### src/rtl/timer_device.sv
// Memory-mapped countdown timer responding on the MEM-stage bridge (CTRL/PRESET/COUNT window).
// Optional macro TIMER_PRESCALER_EN adds a PRESCALE register at +0xC and a 16-bit count divider.
module timer_device #(
  parameter logic [31:0] BASE_ADDR = 32'h0000_7f00
) (
  input  logic        clk,
  input  logic        reset,
  input  logic [31:0] bridge_address,
  input  logic [31:0] bridge_write_data,
  input  logic [2:0]  bridge_write_size,
  input  logic [2:0]  bridge_read_size,
  output logic [31:0] bridge_read_data,
  output logic        accepted,
  output logic        irq
);

  typedef enum logic [1:0] {
    ST_IDLE = 2'd0,
    ST_LOAD = 2'd1,
    ST_CNT  = 2'd2,
    ST_INT  = 2'd3
  } state_e;

  localparam logic [2:0] SZ_WORD = 3'd4;

  function automatic logic size_active(input logic [2:0] sz);
    return (sz == 3'd1) || (sz == 3'd2) || (sz == 3'd4);
  endfunction

  state_e      state_q, state_d;
  logic [3:0]  ctrl_q, ctrl_d;
  logic [31:0] preset_q, preset_d;
  logic [31:0] count_q, count_d;
  logic        irq_pending_q, irq_pending_d;
  logic        irq_q, irq_d;

  logic        in_window_s, aligned_s, rd_word_s, wr_word_s;
  logic        rd_mapped_s, wr_mapped_s;
  logic [1:0]  offset_s;
  logic [31:0] reg_data_s;
  logic        ctrl_wr_s, preset_wr_s;
  logic        en_clr_s, irq_set_s, irq_clr_s, step_s;

`ifdef TIMER_PRESCALER_EN
  logic [15:0] prescale_q, prescale_d;
  logic [15:0] div_q, div_d;
  logic        prescale_wr_s;
`endif

  // Address/size decode and zero-latency read mux
  always_comb begin
    in_window_s = (bridge_address[31:4] == BASE_ADDR[31:4]);
    aligned_s   = (bridge_address[1:0] == 2'b00);
    offset_s    = bridge_address[3:2];
    // a word access in one direction only; any live size on the other side rejects it
    rd_word_s   = (bridge_read_size == SZ_WORD) && !size_active(bridge_write_size);
    wr_word_s   = (bridge_write_size == SZ_WORD) && !size_active(bridge_read_size);
    reg_data_s  = 32'h0000_0000;
    rd_mapped_s = 1'b0;
    wr_mapped_s = 1'b0;
    case (offset_s)
      2'd0: begin
        reg_data_s  = {28'h000_0000, ctrl_q};
        rd_mapped_s = 1'b1;
        wr_mapped_s = 1'b1;
      end
      2'd1: begin
        reg_data_s  = preset_q;
        rd_mapped_s = 1'b1;
        wr_mapped_s = 1'b1;
      end
      2'd2: begin
        reg_data_s  = count_q;
        rd_mapped_s = 1'b1;
        wr_mapped_s = 1'b0;
      end
      2'd3: begin
`ifdef TIMER_PRESCALER_EN
        reg_data_s  = {16'h0000, prescale_q};
        rd_mapped_s = 1'b1;
        wr_mapped_s = 1'b1;
`else
        reg_data_s  = 32'h0000_0000;
        rd_mapped_s = 1'b0;
        wr_mapped_s = 1'b0;
`endif
      end
      default: begin
        reg_data_s  = 32'h0000_0000;
        rd_mapped_s = 1'b0;
        wr_mapped_s = 1'b0;
      end
    endcase
    accepted = in_window_s && aligned_s &&
               ((rd_word_s && rd_mapped_s) || (wr_word_s && wr_mapped_s));
    bridge_read_data = (accepted && rd_word_s) ? reg_data_s : 32'h0000_0000;
    ctrl_wr_s   = accepted && wr_word_s && (offset_s == 2'd0);
    preset_wr_s = accepted && wr_word_s && (offset_s == 2'd1);
  end

`ifdef TIMER_PRESCALER_EN
  assign prescale_wr_s = accepted && wr_word_s && (offset_s == 2'd3);
  assign step_s        = (div_q == prescale_q);
`else
  assign step_s        = 1'b1;
`endif

  // Countdown FSM next-state and register update rules
  always_comb begin
    state_d   = state_q;
    count_d   = count_q;
    en_clr_s  = 1'b0;
    irq_set_s = 1'b0;
    irq_clr_s = 1'b0;
`ifdef TIMER_PRESCALER_EN
    div_d      = div_q;
    prescale_d = prescale_wr_s ? bridge_write_data[15:0] : prescale_q;
`endif
    case (state_q)
      ST_IDLE: begin
        if (ctrl_q[0]) state_d = ST_LOAD;
        else           state_d = ST_IDLE;
      end
      ST_LOAD: begin
        count_d = preset_q;
        state_d = ST_CNT;
`ifdef TIMER_PRESCALER_EN
        div_d   = 16'h0000;
`endif
      end
      ST_CNT: begin
        if (!ctrl_q[0]) begin
          state_d = ST_IDLE;
        end else if (step_s) begin
`ifdef TIMER_PRESCALER_EN
          div_d = 16'h0000;
`endif
          // PRESET of 0 or 1 both terminate here, so COUNT never wraps
          if (count_q <= 32'd1) begin
            count_d   = 32'd0;
            irq_set_s = 1'b1;
            state_d   = ST_INT;
          end else begin
            count_d = count_q - 32'd1;
            state_d = ST_CNT;
          end
        end else begin
`ifdef TIMER_PRESCALER_EN
          div_d = div_q + 16'd1;
`endif
          state_d = ST_CNT;
        end
      end
      ST_INT: begin
        if (ctrl_q[2:1] == 2'b01) begin
          irq_clr_s = 1'b1;
          state_d   = ST_LOAD;
        end else begin
          en_clr_s  = 1'b1;
          state_d   = ST_IDLE;
        end
      end
      default: state_d = ST_IDLE;
    endcase
    // a bus write to CTRL overrides both the FSM's EN clear and a fresh interrupt set
    ctrl_d        = ctrl_wr_s ? bridge_write_data[3:0] : {ctrl_q[3:1], ctrl_q[0] & ~en_clr_s};
    irq_pending_d = ctrl_wr_s ? 1'b0 : ((irq_pending_q | irq_set_s) & ~irq_clr_s);
    preset_d      = preset_wr_s ? bridge_write_data : preset_q;
    irq_d         = irq_pending_q & ctrl_q[3];
  end

  // State registers with synchronous active-low reset
  always_ff @(posedge clk) begin
    if (!reset) begin
      state_q       <= ST_IDLE;
      ctrl_q        <= 4'h0;
      preset_q      <= 32'h0000_0000;
      count_q       <= 32'h0000_0000;
      irq_pending_q <= 1'b0;
      irq_q         <= 1'b0;
`ifdef TIMER_PRESCALER_EN
      prescale_q    <= 16'h0000;
      div_q         <= 16'h0000;
`endif
    end else begin
      state_q       <= state_d;
      ctrl_q        <= ctrl_d;
      preset_q      <= preset_d;
      count_q       <= count_d;
      irq_pending_q <= irq_pending_d;
      irq_q         <= irq_d;
`ifdef TIMER_PRESCALER_EN
      prescale_q    <= prescale_d;
      div_q         <= div_d;
`endif
    end
  end

  assign irq = irq_q;

endmodule

### config.mk
export PLATFORM = asap7
export DESIGN_NAME = timer_device
export DESIGN_NICKNAME = d
export VERILOG_FILES = /design/src/rtl/timer_device.sv
export SDC_FILE = /design/constraint.sdc
export NUM_CORES = 1
export LEC_CHECK = 0
export BUFFER_PORTS_ARGS = -buffer_cell BUFx3_ASAP7_75t_R
export CAP_MARGIN = 10
export CORE_ASPECT_RATIO = 0.5
export CORE_MARGIN = 2
export CORE_UTILIZATION = 50
export CORNER = TC
export DETAILED_ROUTE_END_ITERATION = 10
export GPL_ROUTABILITY_DRIVEN = 0
export PLACE_DENSITY = 0.71
export SLEW_MARGIN = 25
export SYNTH_ARGS = -nofsm -noshare
export SYNTH_HDL_FRONTEND = slang
export SYNTH_SLANG_ARGS = --single-unit
### constraint.sdc
# times in ps, capacitances in fF
create_clock -name clk -period 610 [get_ports clk]
set_input_delay 152.5 -clock clk [delete_from_list [all_inputs] [get_ports clk]]
set_output_delay 152.5 -clock clk [all_outputs]
set_load 5 [all_outputs]
# Yosys cells after proc, flatten, opt, wreduce, memory -nomap -nowiden

Index checks and enable logic that the tools add are counted.

Flip-flop bits (word level): 72
Word-level logic and storage cells: 77

Add/sub/neg operators: 1
Magnitude comparators: 1
Equal/unequal tests: 15
Muxes and demuxes: 20
Bitwise gates (word level): 7
Reduce and logical (&&, ||, !) cells: 26

Operators with widths:

| operator                                             | count |
|---|---|
| one-hot mux 32 bit (4 select lines)                  | 1 |
| two-way mux 32 bit                                   | 3 |
| one-hot mux 32 bit (2 select lines)                  | 1 |
| <= comparator 32 x 1 -> 1 bit, second input constant | 1 |
| subtractor 32 x 1 -> 32 bit, second input constant   | 1 |
| == test 28 x 11 -> 1 bit, second input constant      | 1 |
| two-way mux 1 bit                                    | 11 |
| logical AND 1 bit                                    | 10 |
| == test 2 bit, second input constant                 | 4 |
| one-hot mux 2 bit (4 select lines)                   | 1 |
| == test 2 x 1 -> 1 bit, second input constant        | 3 |
| == test 3 x 1 -> 1 bit, second input constant        | 2 |
| == test 3 x 2 -> 1 bit, second input constant        | 2 |
| == test 3 bit, second input constant                 | 2 |
| logical NOT 2 bit                                    | 3 |
| OR reduction 2 bit                                   | 3 |
| logical OR 1 bit                                     | 5 |
| one-hot mux 1 bit (2 select lines)                   | 2 |
| AND 1 bit                                            | 3 |
| inverter 1 bit                                       | 3 |
| OR reduction 3 bit                                   | 1 |
| logical NOT 1 bit                                    | 2 |
| two-way mux 2 bit                                    | 1 |
| inequality test 2 bit, second input constant         | 1 |
| other kinds (3)                                      | 3 |

# Logic depth before layout (Yosys ltp)

Gate-level depths: netlist of run 1.

Depth after elaboration: 11
Depth in mapped cells: 8

# Worst setup path after synthesis of run 1

Ideal clock, no wire load.

Path type: input-to-output
From: input bridge_address[25]
To: output bridge_read_data[10]
Data arrival time: 402.2 ps
Required time: 457.5 ps
Setup slack: 55.3 ps
Stages on the path: 7
Buffers on the path: 2
Path through: OR4x1 OR5x1 OR2x2 OR4x1 BUFx2 BUFx3 NOR2x1

Longest elaborated chain between the ends: 5

Ends and longest elaborated chain:

| item                            | RTL line | source |
|---|---|---|
| start: declaration              | 8        | `input logic [31:0] bridge_address,` |
| == test 28 x 11 -> 1 bit        | 52       | `in_window_s = (bridge_address[31:4] == BASE_ADDR[31:4]);` |
| logical AND 1 bit (2 in series) | 94       | `accepted = in_window_s && aligned_s &&` |
| logical AND 1 bit               | 96       | `bridge_read_data = (accepted && rd_word_s) ? reg_data_s : 32'h0000_0000;` |
| two-way mux 32 bit              | 96       |  |
| end: declaration                | 12       | `output logic [31:0] bridge_read_data,` |

No other way between the ends.

# Worst setup path in the final report of run 1

From: input bridge_address[28]
To: output bridge_read_data[18]

Same word-level chain as after synthesis.

==> metrics.cfg, run 1 <==
[outcome]
status = finished clean

[worst_setup_path]
end_kind = output port
cp_slowest_cell = OR5x1
critPathRequiredTime_ps = 458
crit_chain = BUFx3, OR4x1, OR5x1, OR2x2, OR4x1, BUFx6f, NOR2x1, BUFx3
r2r_slack_ps = 189
crit_type = input pin to output port
cp-start-kind = input pin
cp_max_fo = 32
cp.arrival_ps = 428
max_stage_delay_ps = 56

[detailed_routing]
ant_nets = 0
drcViolationCount = 0
wire_per_inst_um = 2.62
wirelength_mm = 1.91
drtIter0Drc = 177
dr_total_vias = 6415
viasPerCell = 8.78
first_pass_iters = 4

[grt]
grt_pass1_wl_mm = 2.96
grt_overflow = 0
first_global_vias = 5633
grt_usage_pct = 8.40
grt_max_degree = 62

[timing]
setup_violations = 0
rsz0062_at_grt = no
hold_slack_ps = 57.0
tightest_slew_ps = 165
hold_viol = 0
max_slew_margin_pct = 48.5
finClkSkew_ps = 4.19
finalMaxSlewViolations = 0
fmax_ghz = 1.72
period_minus_slack_ps = 581
final.setup.tns_ps = 0
setup_slack_ps = 29.3
period_share_pct = 95.2

[synthesis]
synth_adder_area_share_pct = 0
syn_area_um2 = 73.5
yosysWarnings = 1
synthXorXnorAreaFrac_pct = 3.27
synth_comb_area_leader = compound AO/OA/AOI/OAI gates
ys_async_sr_fraction_pct = 0
synth_ff_type = DFFHQNx1
synth_cell_type_count = 33
synth-simple-area-share_pct = 26.3
syn_inst = 595
yosys_register_bits = 72
synth_compound_area_share_pct = 31.6
syn_nets = 667
seq_area_frac_synth_pct = 28.6
syn_area_per_cell_um2 = 0.124

[floorplan]
ios = 106
chipWidth_um = 21.1
core_um2 = 143
die_y_um = 12.6
rows = 31
initial_core_util_pct = 51.5
die_area_um2 = 266

[layout]
final_cell_area_um2 = 82.5
fill_cells = 759
final_common_cell = BUFx3
nets = 737
antenna_cells = 0
finalNonFillerCells = 731
area_growth_pct = 12.2
final_cell_mix = BUFx3, INVx1, DFFHQNx1
drive_above_1_share_pct = 40.1

[place]
port_buffers = 105
dp_slack_ps = 32.5
placedCellCount = 716
place_area_um2 = 81.1
dp_hpwl_mm = 1.36

[clock_tree]
clkSlewWorstSetupHoldPaths_ps = 22
cts.repair.resized = 0
holdBufCountCts = 0
cts_sinks = 72
root_buffer = BUFx4
cts.htree.levels = 3
cts_tree = done
cts_setup_buffers = 0
cts-buffers-inserted = 9
cts_buffer_depth = 2
clk_latency_ps = 63

[power]
ir_drop_mv = 1.07
cellLeakagePower_nw = 86.4
powerDensity_mw_per_mm2 = 2980

[min_path]
hp-class = register to register

[run]
cap_viol_max_count = 0

sequential cells by signal, indices dropped and copies added (netlist names):
| register | flops |
|---|---|
| count_q | 32 |
| ctrl_q | 4 |
| irq | 1 |
| irq_pending_q | 1 |
| preset_q | 32 |
| state_q | 2 |
cells in the mapped netlist, types with 4 or more instances:
| cell | instances | area, µm² |
|---|---|---|
| AND2x2 | 14 | 1.22 |
| AND3x1 | 21 | 1.84 |
| AND4x1 | 24 | 2.45 |
| AND5x1 | 12 | 1.40 |
| AO21x1 | 22 | 1.92 |
| AO221x1 | 18 | 2.62 |
| AO32x1 | 6 | 0.700 |
| AOI211x1 | 5 | 0.875 |
| AOI21x1 | 15 | 1.75 |
| AOI22x1 | 7 | 1.02 |
| BUFx2 | 47 | 3.43 |
| BUFx3 | 4 | 0.350 |
| BUFx6f | 4 | 0.583 |
| DFFHQNx1 | 72 | 21.0 |
| INVx1 | 73 | 3.19 |
| NAND2x1 | 16 | 1.40 |
| NOR2x1 | 40 | 3.50 |
| OA211x2 | 51 | 5.95 |
| OA21x2 | 15 | 1.53 |
| OA22x2 | 32 | 4.67 |
| OAI21x1 | 4 | 0.467 |
| OR2x2 | 7 | 0.612 |
| OR3x1 | 9 | 0.787 |
| OR4x1 | 12 | 1.22 |
| OR5x1 | 38 | 4.43 |
| XNOR2x2 | 8 | 1.28 |
| XOR2x2 | 7 | 1.12 |
report_power, final:
part | total, mW | switching (mW) | leakage (nW) | internal, mW
Sequential | 0.139 | 0.00000000000606 | 15.7 | 0.139
Clock | 0.0837 | 0.0490 | 1.58 | 0.0347
Combinational | 0.0231 | 0.0109 | 69.1 | 0.0121
per-layer routing:
metal | routed length (µm) | global-route usage (%) | up-vias
M7 | 0 | 0 | -
M6 | 0 | 0 | 0
M5 | 44 | 1.72 | 0
M4 | 360 | 5.30 | 61
M3 | 815 | 14.8 | 564
M2 | 692 | 19.3 | 3390
M1 | - | - | 2400
cells by family (layout without fill, tap and decap cells):
group	count (synthesis)	after routing
simple gates	196	196
buf+inv	128	202
flops	72	72
xor+xnor	15	15
compound gates	184	184
final timing paths:
path / startpoint / to / cells after the start
max: bridge_address[28] / bridge_read_data[18] / 8
min reg2reg: irq_pending_q$_SDFF_PP0_ / irq$_SDFF_PN0_ / 2
max reg2reg: state_q[0]$_SDFF_PN0_ / count_q[26]$_SDFFE_PN0P_ / 5
min: irq_pending_q$_SDFF_PP0_ / irq$_SDFF_PN0_ / 2
worst max-delay path: cells and delay by family:
| kind | cells | cell delay (ps) |
|---|---|---|
| buffers and inverters | 3 | 76 |
| AND/OR/NAND/NOR | 5 | 186 |
stage by stage:
step | util, % | total power [mW]
6_report | 57.7 | 0.246
5_1_grt | 57.7 | 0.252
4_1_cts | 57.7 | 0.246
3_5_place_dp | 56.8 | 0.168
3_3_place_gp | 56.8 | 0.168
2_1_floorplan | - | 0.156
layout make-up:
cell class / count / area (µm²) / area share [%]
Multi-Input combinational cell: 395 / 45.0 / 54.5
Sequential cell: 72 / 21.0 / 25.5
Timing Repair Buffer: 114 / 10.1 / 12.2
Inverter: 73 / 3.19 / 3.87
Tap cell: 62 / 1.81 / 2.19
Clock buffer: 12 / 1.18 / 1.43
Clock inverter: 3 / 0.219 / 0.265
Power figures use the tool's default switching activity.
==> run 2, diff against run 1 <==
--- a/config.mk
+++ b/config.mk
@@ -5,15 +5,16 @@
 export SDC_FILE = /design/constraint.sdc
 export NUM_CORES = 1
 export LEC_CHECK = 0
+export ABC_AREA = 1
 export BUFFER_PORTS_ARGS = -buffer_cell BUFx3_ASAP7_75t_R
-export CAP_MARGIN = 10
+export CAP_MARGIN = 20
 export CORE_ASPECT_RATIO = 0.5
 export CORE_MARGIN = 2
 export CORE_UTILIZATION = 50
 export CORNER = TC
 export DETAILED_ROUTE_END_ITERATION = 10
 export GPL_ROUTABILITY_DRIVEN = 0
-export PLACE_DENSITY = 0.71
+export PLACE_DENSITY = 0.7
 export SLEW_MARGIN = 25
 export SYNTH_ARGS = -nofsm -noshare
 export SYNTH_HDL_FRONTEND = slang
==> metrics.cfg, run 2 <==
[synthesis]
synth_ff_type = DFFHQNx1  ; unchanged
seq_area_frac_synth_pct = 25.2  ; was 28.6%
synth_top_cell_area_share_pct = 25.2  ; was 28.6%
synth_cell_type_count = 28  ; was 33
syn_inst = 705  ; was 595
synth.most_common_cell = INVx1  ; unchanged
synth_common_cells = INVx1, AOI21x1, DFFHQNx1  ; was INVx1, DFFHQNx1, OA211x2
yosysWarnings = 1  ; unchanged
syn_nets = 777  ; was 667
ys_async_sr_fraction_pct = 0  ; unchanged
syn_area_um2 = 83.4  ; was 73.5 µm²
syn_area_per_cell_um2 = 0.118  ; was 0.124 µm²
synth_largest_area_cell = DFFHQNx1  ; unchanged
yosys_register_bits = 72  ; unchanged
ys_top_cells_by_area = DFFHQNx1, AOI21x1, NAND3x1, NAND2x1, OAI21x1  ; was DFFHQNx1, OA211x2, OA22x2, OR5x1, NOR2x1

[detailed_routing]
wirelength_mm = 1.81  ; was 1.91 mm
dr_total_vias = 6267  ; was 6415
viasPerCell = 7.29  ; was 8.78
route.m4.wl_um = 192  ; was 360 µm
ant_nets = 0  ; unchanged
drtIter0Drc = 78  ; was 177
wire_per_inst_um = 2.11  ; was 2.62 µm
first_pass_iters = 4  ; unchanged
drcViolationCount = 0  ; unchanged
wl_m3_um = 815  ; unchanged
wl_m2_um = 750  ; was 692 µm

[grt]
first_global_vias = 5957  ; was 5633
grt_max_degree = 66  ; was 62
grt_overflow = 0  ; unchanged
grt_usage_pct = 7.52  ; was 8.40%
grt_pass1_wl_mm = 2.94  ; was 2.96 mm

[layout]
finalNonFillerCells = 860  ; was 731
final_common_cell = BUFx3  ; unchanged
antenna_cells = 0  ; unchanged
nets = 861  ; was 737
final_cell_mix = BUFx3, INVx1, AOI21x1  ; was BUFx3, INVx1, DFFHQNx1
top_regs = count_q: 32 flops, preset_q: 32 flops, ctrl_q: 4 flops  ; unchanged
drive_above_1_share_pct = 27.6  ; was 40.1%
area_growth_pct = 13.9  ; was 12.2%

[timing]
hold_viol = 0  ; unchanged
finClkSkew_ps = 4.89  ; was 4.19 ps
fmax_ghz = 1.78  ; was 1.72 GHz
period_minus_slack_ps = 561  ; was 581 ps
tightest_slew_ps = 220  ; was 165 ps
finalMaxSlewViolations = 0  ; unchanged
period_share_pct = 91.9  ; was 95.2%
max_slew_margin_pct = 31.2  ; was 48.5%
rsz0062_at_grt = no  ; unchanged
setup_violations = 0  ; unchanged
final.setup.tns_ps = 0  ; unchanged

[power]
ir_drop_mv = 1.58  ; was 1.07 mV
cellLeakagePower_nw = 98.7  ; was 86.4 nW
powerDensity_mw_per_mm2 = 3150  ; was 2980 mW/mm²

[worst_setup_path]
crit_type = input pin to output port  ; unchanged
critPathRequiredTime_ps = 458  ; about the same
cp_slowest_cell = BUFx6f  ; was OR5x1
cpLargestDelayFamily = simple AND/OR/NAND/NOR gates  ; unchanged
reg2reg_to = count_q[26]$_SDFFE_PN0P_  ; unchanged
worstReg2RegStart = count_q[0]$_SDFFE_PN0P_  ; was state_q[0]$_SDFF_PN0_
end_kind = output port  ; unchanged
cp_max_fo = 26  ; was 32
crit_top_cell = NAND2x1
worstRegToRegCells = 10  ; was 5
crit_chain = BUFx3, NOR2x1, NAND2x1, INVx1, NOR2x1, NAND3x1, NAND2x1, NAND2x1, INVx1, BUFx6f, AND3x1, BUFx3  ; was BUFx3, OR4x1, OR5x1, OR2x2, OR4x1, BUFx6f, NOR2x1, BUFx3
max_stage_delay_ps = 38  ; was 56 ps
cp.arrival_ps = 408  ; was 428 ps
crit_buf_inv = 5  ; was 3
r2r_slack_ps = 250  ; was 189 ps
cp-start-kind = input pin  ; unchanged

[clock_tree]
cts_buffer_depth = 2  ; unchanged
cts_setup_buffers = 0  ; unchanged
clkSlewWorstSetupHoldPaths_ps = 26  ; was 22 ps
cts_tree = done  ; unchanged
cts.htree.levels = 3  ; unchanged
cts.repair.resized = 0  ; unchanged
root_buffer = BUFx4  ; unchanged
cts_sinks = 72  ; unchanged
holdBufCountCts = 0  ; unchanged
cts-buffers-inserted = 9  ; unchanged
clk_latency_ps = 65  ; was 63 ps

[min_path]
hp-start = irq_pending_q$_SDFF_PP0_  ; unchanged
hold_depth = 2  ; unchanged
whs_endpoint = irq$_SDFF_PN0_  ; unchanged
hp-class = register to register  ; unchanged

[place]
port_buffers = 105  ; unchanged
dp_hpwl_mm = 1.33  ; was 1.36 mm
placedCellCount = 842  ; was 716

[floorplan]
ios = 106  ; unchanged
die_y_um = 13.1  ; was 12.6 µm
chipWidth_um = 22.3  ; was 21.1 µm
rows = 33  ; was 31
initial_core_util_pct = 51.5  ; about the same
die_area_um2 = 292  ; was 266 µm²
core_um2 = 162  ; was 143 µm²

[outcome]
status = finished clean  ; unchanged

[run]
cap_viol_max_count = 0  ; unchanged

[run 2: cell types whose count changed after synthesis, moves of 15 or more]
cell     previous run  this run
AND3x1             21        36
AO221x1            18         1
AO22x1              1        28
AOI21x1            15        76
INVx1              73        95
NAND2x1            16        69
NAND3x1             0        43
OA211x2            51         0
OA21x2             15        37
OA22x2             32         0
OAI21x1             4        49
OR5x1              38         0
[run 2: layout make-up]
type                       instances  area [µm²]
clock buffer                      15        2.43
clock inverter                     1      0.0729
fill                             910        67.1
inverter                          95        4.18
multi-input combinational        492        54.5
sequential                        72        21.0
tap                               66        1.92
timing repair buffer             119        10.9
[run 2: report_power, final]
part / switching [mW] / internal, mW / total (mW) / leakage, nW
logic: 0.0169 / 0.0115 / 0.0284 / 79.5
clock network: 0.0530 / 0.0793 / 0.132 / 3.47
registers: 0.00000000000215 / 0.139 / 0.139 / 15.7
total: 0.0698 / 0.229 / 0.299 / 98.7
[run 2: layer usage]
layer	part of all wire [%]	GRT usage, %
M2	41	17.0
M3	45	14.2
M4	11	3.57
M5	2.9	1.86
M6	0	0
M7	0	0
[run 2: kinds of logic (layout without fill, tap and decap cells)]
| family | Yosys count | after routing | synth area share (%) |
|---|---|---|---|
| XOR/XNOR | 20 | 20 | 3.84 |
| buffers and inverters | 141 | 230 | 9.54 |
| AND/OR/NAND/NOR | 243 | 243 | 30.6 |
| flip-flops | 72 | 72 | 25.2 |
| AO/OA/AOI/OAI | 229 | 229 | 30.9 |
[run 2: stage by stage]
| step | power [mW] | setup slack, ps | cell area (µm²) | hold slack [ps] | util (%) |
|---|---|---|---|---|---|
| final | 0.299 | 49.3 | 95.0 | 63.0 | 58.6 |
| after floorplan | 0.160 | 97.9 | 83.4 | 62.5 | - |
| after detailed placement | 0.173 | 48.0 | 92.2 | 67.2 | 56.9 |
| after global placement | 0.173 | 53.4 | 91.9 | 66.8 | 56.7 |
| after global routing | 0.306 | 32.8 | 95.0 | 68.1 | 58.6 |
| after CTS | 0.300 | 47.8 | 94.7 | 65.1 | 58.4 |
[run 2: worst max-delay path by stage]
stage	startpoint	to	slack (ps)	cells after the start
after global placement	bridge_read_size[0]	bridge_read_data[21]	53	12
after floorplan	bridge_read_size[0]	bridge_read_data[22]	98	10
after global routing	bridge_read_size[0]	bridge_read_data[19]	33	12
after CTS	bridge_read_size[0]	bridge_read_data[23]	48	12
final	bridge_read_size[0]	bridge_read_data[22]	49	12
after detailed placement	bridge_read_size[0]	bridge_read_data[25]	48	12
[run 2: worst register-to-register path: cells and delay by family, from the launching register on]
kind / cells / stage delay (ps)
compound gates: 3 / 76
flops: 1 / 77
simple gates: 5 / 128
buf+inv: 2 / 68
==> run 3, diff against run 2 <==
--- a/config.mk
+++ b/config.mk
@@ -8,7 +8,6 @@
 export ABC_AREA = 1
 export BUFFER_PORTS_ARGS = -buffer_cell BUFx3_ASAP7_75t_R
 export CAP_MARGIN = 20
-export CORE_ASPECT_RATIO = 0.5
 export CORE_MARGIN = 2
 export CORE_UTILIZATION = 50
 export CORNER = TC
==> metrics.cfg, run 3 (synthesis gave the netlist of run 2 again) <==
[timing]
max_slew_margin_pct = 28.7  ; was 31.2%
finClkSkew_ps = 4.68  ; was 4.89 ps
tightest_slew_ps = 228  ; was 220 ps
final.setup.tns_ps = 0  ; unchanged
finalMaxSlewViolations = 0  ; unchanged
hold_slack_ps = 66.9  ; was 63.0 ps
fmax_ghz = 1.79  ; was 1.78 GHz
rsz0062_at_grt = no  ; unchanged
setup_violations = 0  ; unchanged
setup_slack_ps = 50.5  ; was 49.3 ps
period_share_pct = 91.7  ; was 91.9%
period_minus_slack_ps = 559  ; was 561 ps
hold_viol = 0  ; unchanged

[grt]
grt_overflow = 0  ; unchanged
grt_pass1_wl_mm = 2.89  ; was 2.94 mm
grt_usage_pct = 7.69  ; was 7.52%
first_global_vias = 6055  ; was 5957
grt_max_degree = 66  ; unchanged

[clock_tree]
cts_buffer_depth = 2  ; unchanged
cts_setup_buffers = 0  ; unchanged
holdBufCountCts = 0  ; unchanged
cts-buffers-inserted = 9  ; unchanged
cts.htree.levels = 3  ; unchanged
cts_tree = done  ; unchanged
clkSlewWorstSetupHoldPaths_ps = 27  ; was 26 ps
root_buffer = BUFx4  ; unchanged
clk_latency_ps = 66  ; was 65 ps
cts_sinks = 72  ; unchanged
cts.repair.resized = 0  ; unchanged

[detailed_routing]
route.m4.wl_um = 165  ; was 192 µm
drcViolationCount = 0  ; unchanged
wirelength_mm = 1.79  ; was 1.81 mm
drtIter0Drc = 92  ; was 78
dr_total_vias = 6109  ; was 6267
wire_per_inst_um = 2.02  ; was 2.11 µm
wl_m3_um = 888  ; was 815 µm
first_pass_iters = 4  ; unchanged
viasPerCell = 6.89  ; was 7.29
wl_m2_um = 663  ; was 750 µm
ant_nets = 0  ; unchanged

[floorplan]
die_y_um = 16.9  ; was 13.1 µm
die_area_um2 = 286  ; was 292 µm²
chipWidth_um = 16.9  ; was 22.3 µm
core_um2 = 163  ; was 162 µm²
rows = 47  ; was 33
ios = 106  ; unchanged
initial_core_util_pct = 51.2  ; was 51.5%

[min_path]
hold_depth = 3  ; was 2
hp-class = register to register  ; unchanged

[layout]
antenna_cells = 0  ; unchanged
fin_util_pct = 58.8  ; was 58.6%
final_common_cell = BUFx3  ; unchanged
final_cell_mix = BUFx3, INVx1, AOI21x1  ; unchanged
drive_above_1_share_pct = 27.5  ; was 27.6%
final_cell_area_um2 = 96.0  ; was 95.0 µm²
area_growth_pct = 15.0  ; was 13.9%
top_regs = count_q: 32 flops, preset_q: 32 flops, ctrl_q: 4 flops  ; unchanged
finalNonFillerCells = 887  ; was 860
nets = 860  ; was 861
fill_cells = 929  ; was 910

[place]
dp_slack_ps = 53.2  ; was 48.0 ps
dp_hpwl_mm = 1.34  ; was 1.33 mm
place_area_um2 = 92.8  ; was 92.2 µm²
placedCellCount = 869  ; was 842
port_buffers = 105  ; unchanged

[run]
cap_viol_max_count = 0  ; unchanged

[worst_setup_path]
crit_type = input pin to output port  ; unchanged
end_kind = output port  ; unchanged
cp.arrival_ps = 407  ; was 408 ps
cp-start-kind = input pin  ; unchanged
worstRegToRegCells = 8  ; was 10
critPathRequiredTime_ps = 458  ; about the same
cp_max_fo = 31  ; was 26

[power]
powerDensity_mw_per_mm2 = 3270  ; was 3150 mW/mm²
total_power_mw = 0.314  ; was 0.299 mW
ir_drop_mv = 1.45  ; was 1.58 mV
cellLeakagePower_nw = 98.7  ; about the same

[outcome]
status = finished clean  ; unchanged

==> run 3: cell count changes in the layout (fill, tap and decap cells not counted) <==
cell    previous run  this run
BUFx24             2         3
BUFx3            110       111
BUFx4f             2         0
BUFx6f             9         7
INVx6              0         1
==> run 3: worst max-delay path: stages <==
cell and delay (ps):
BUFx3 16, NOR2x1 16, NAND2x1 15, INVx1 13, NOR2x1 16, NAND3x1 17
NAND2x1 21, NAND2x1 18, INVx1 12, BUFx6f 29, NAND2x1 32, NOR2x1 17
BUFx3 26
==> run 3: worst paths after layout <==
kind | startpoint | endpoint | slack, ps
worst max-delay path | bridge_read_size[0] | bridge_read_data[1] | 51
worst min register to register | count_q[31]$_SDFFE_PN0P_ | count_q[31]$_SDFFE_PN0P_ | 67
worst max register to register | state_q[0]$_SDFF_PN0_ | count_q[16]$_SDFFE_PN0P_ | 276
worst min-delay path | count_q[31]$_SDFFE_PN0P_ | count_q[31]$_SDFFE_PN0P_ | 67
==> run 3: layout make-up <==
cell class                 instances  area, µm²  area share (%)
sequential                        72       21.0            21.9
tap                               94       2.74            2.86
clock buffer                      14       2.64            2.75
clock inverter                     2      0.190           0.198
multi-input combinational        492       54.5            56.8
timing repair buffer             118       10.7            11.2
inverter                          95       4.18            4.36
==> run 3: per-layer routing <==
layer | track usage (%) | vias up | share of wire (%)
M1 | - | 2520 | -
M2 | 15.4 | 3262 | 37
M3 | 16.0 | 269 | 50
M4 | 3.14 | 58 | 9.2
M5 | 2.80 | 0 | 4.1
M6 | 0 | 0 | 0
M7 | 0 | - | 0
==> run 3: where the power goes <==
part / leakage, nW / switching [mW] / total, mW / internal [mW]
Sequential: 15.7 / 0.00000000000216 / 0.139 / 0.139
Combinational: 78.9 / 0.0168 / 0.0284 / 0.0115
Clock: 4.07 / 0.0564 / 0.147 / 0.0907
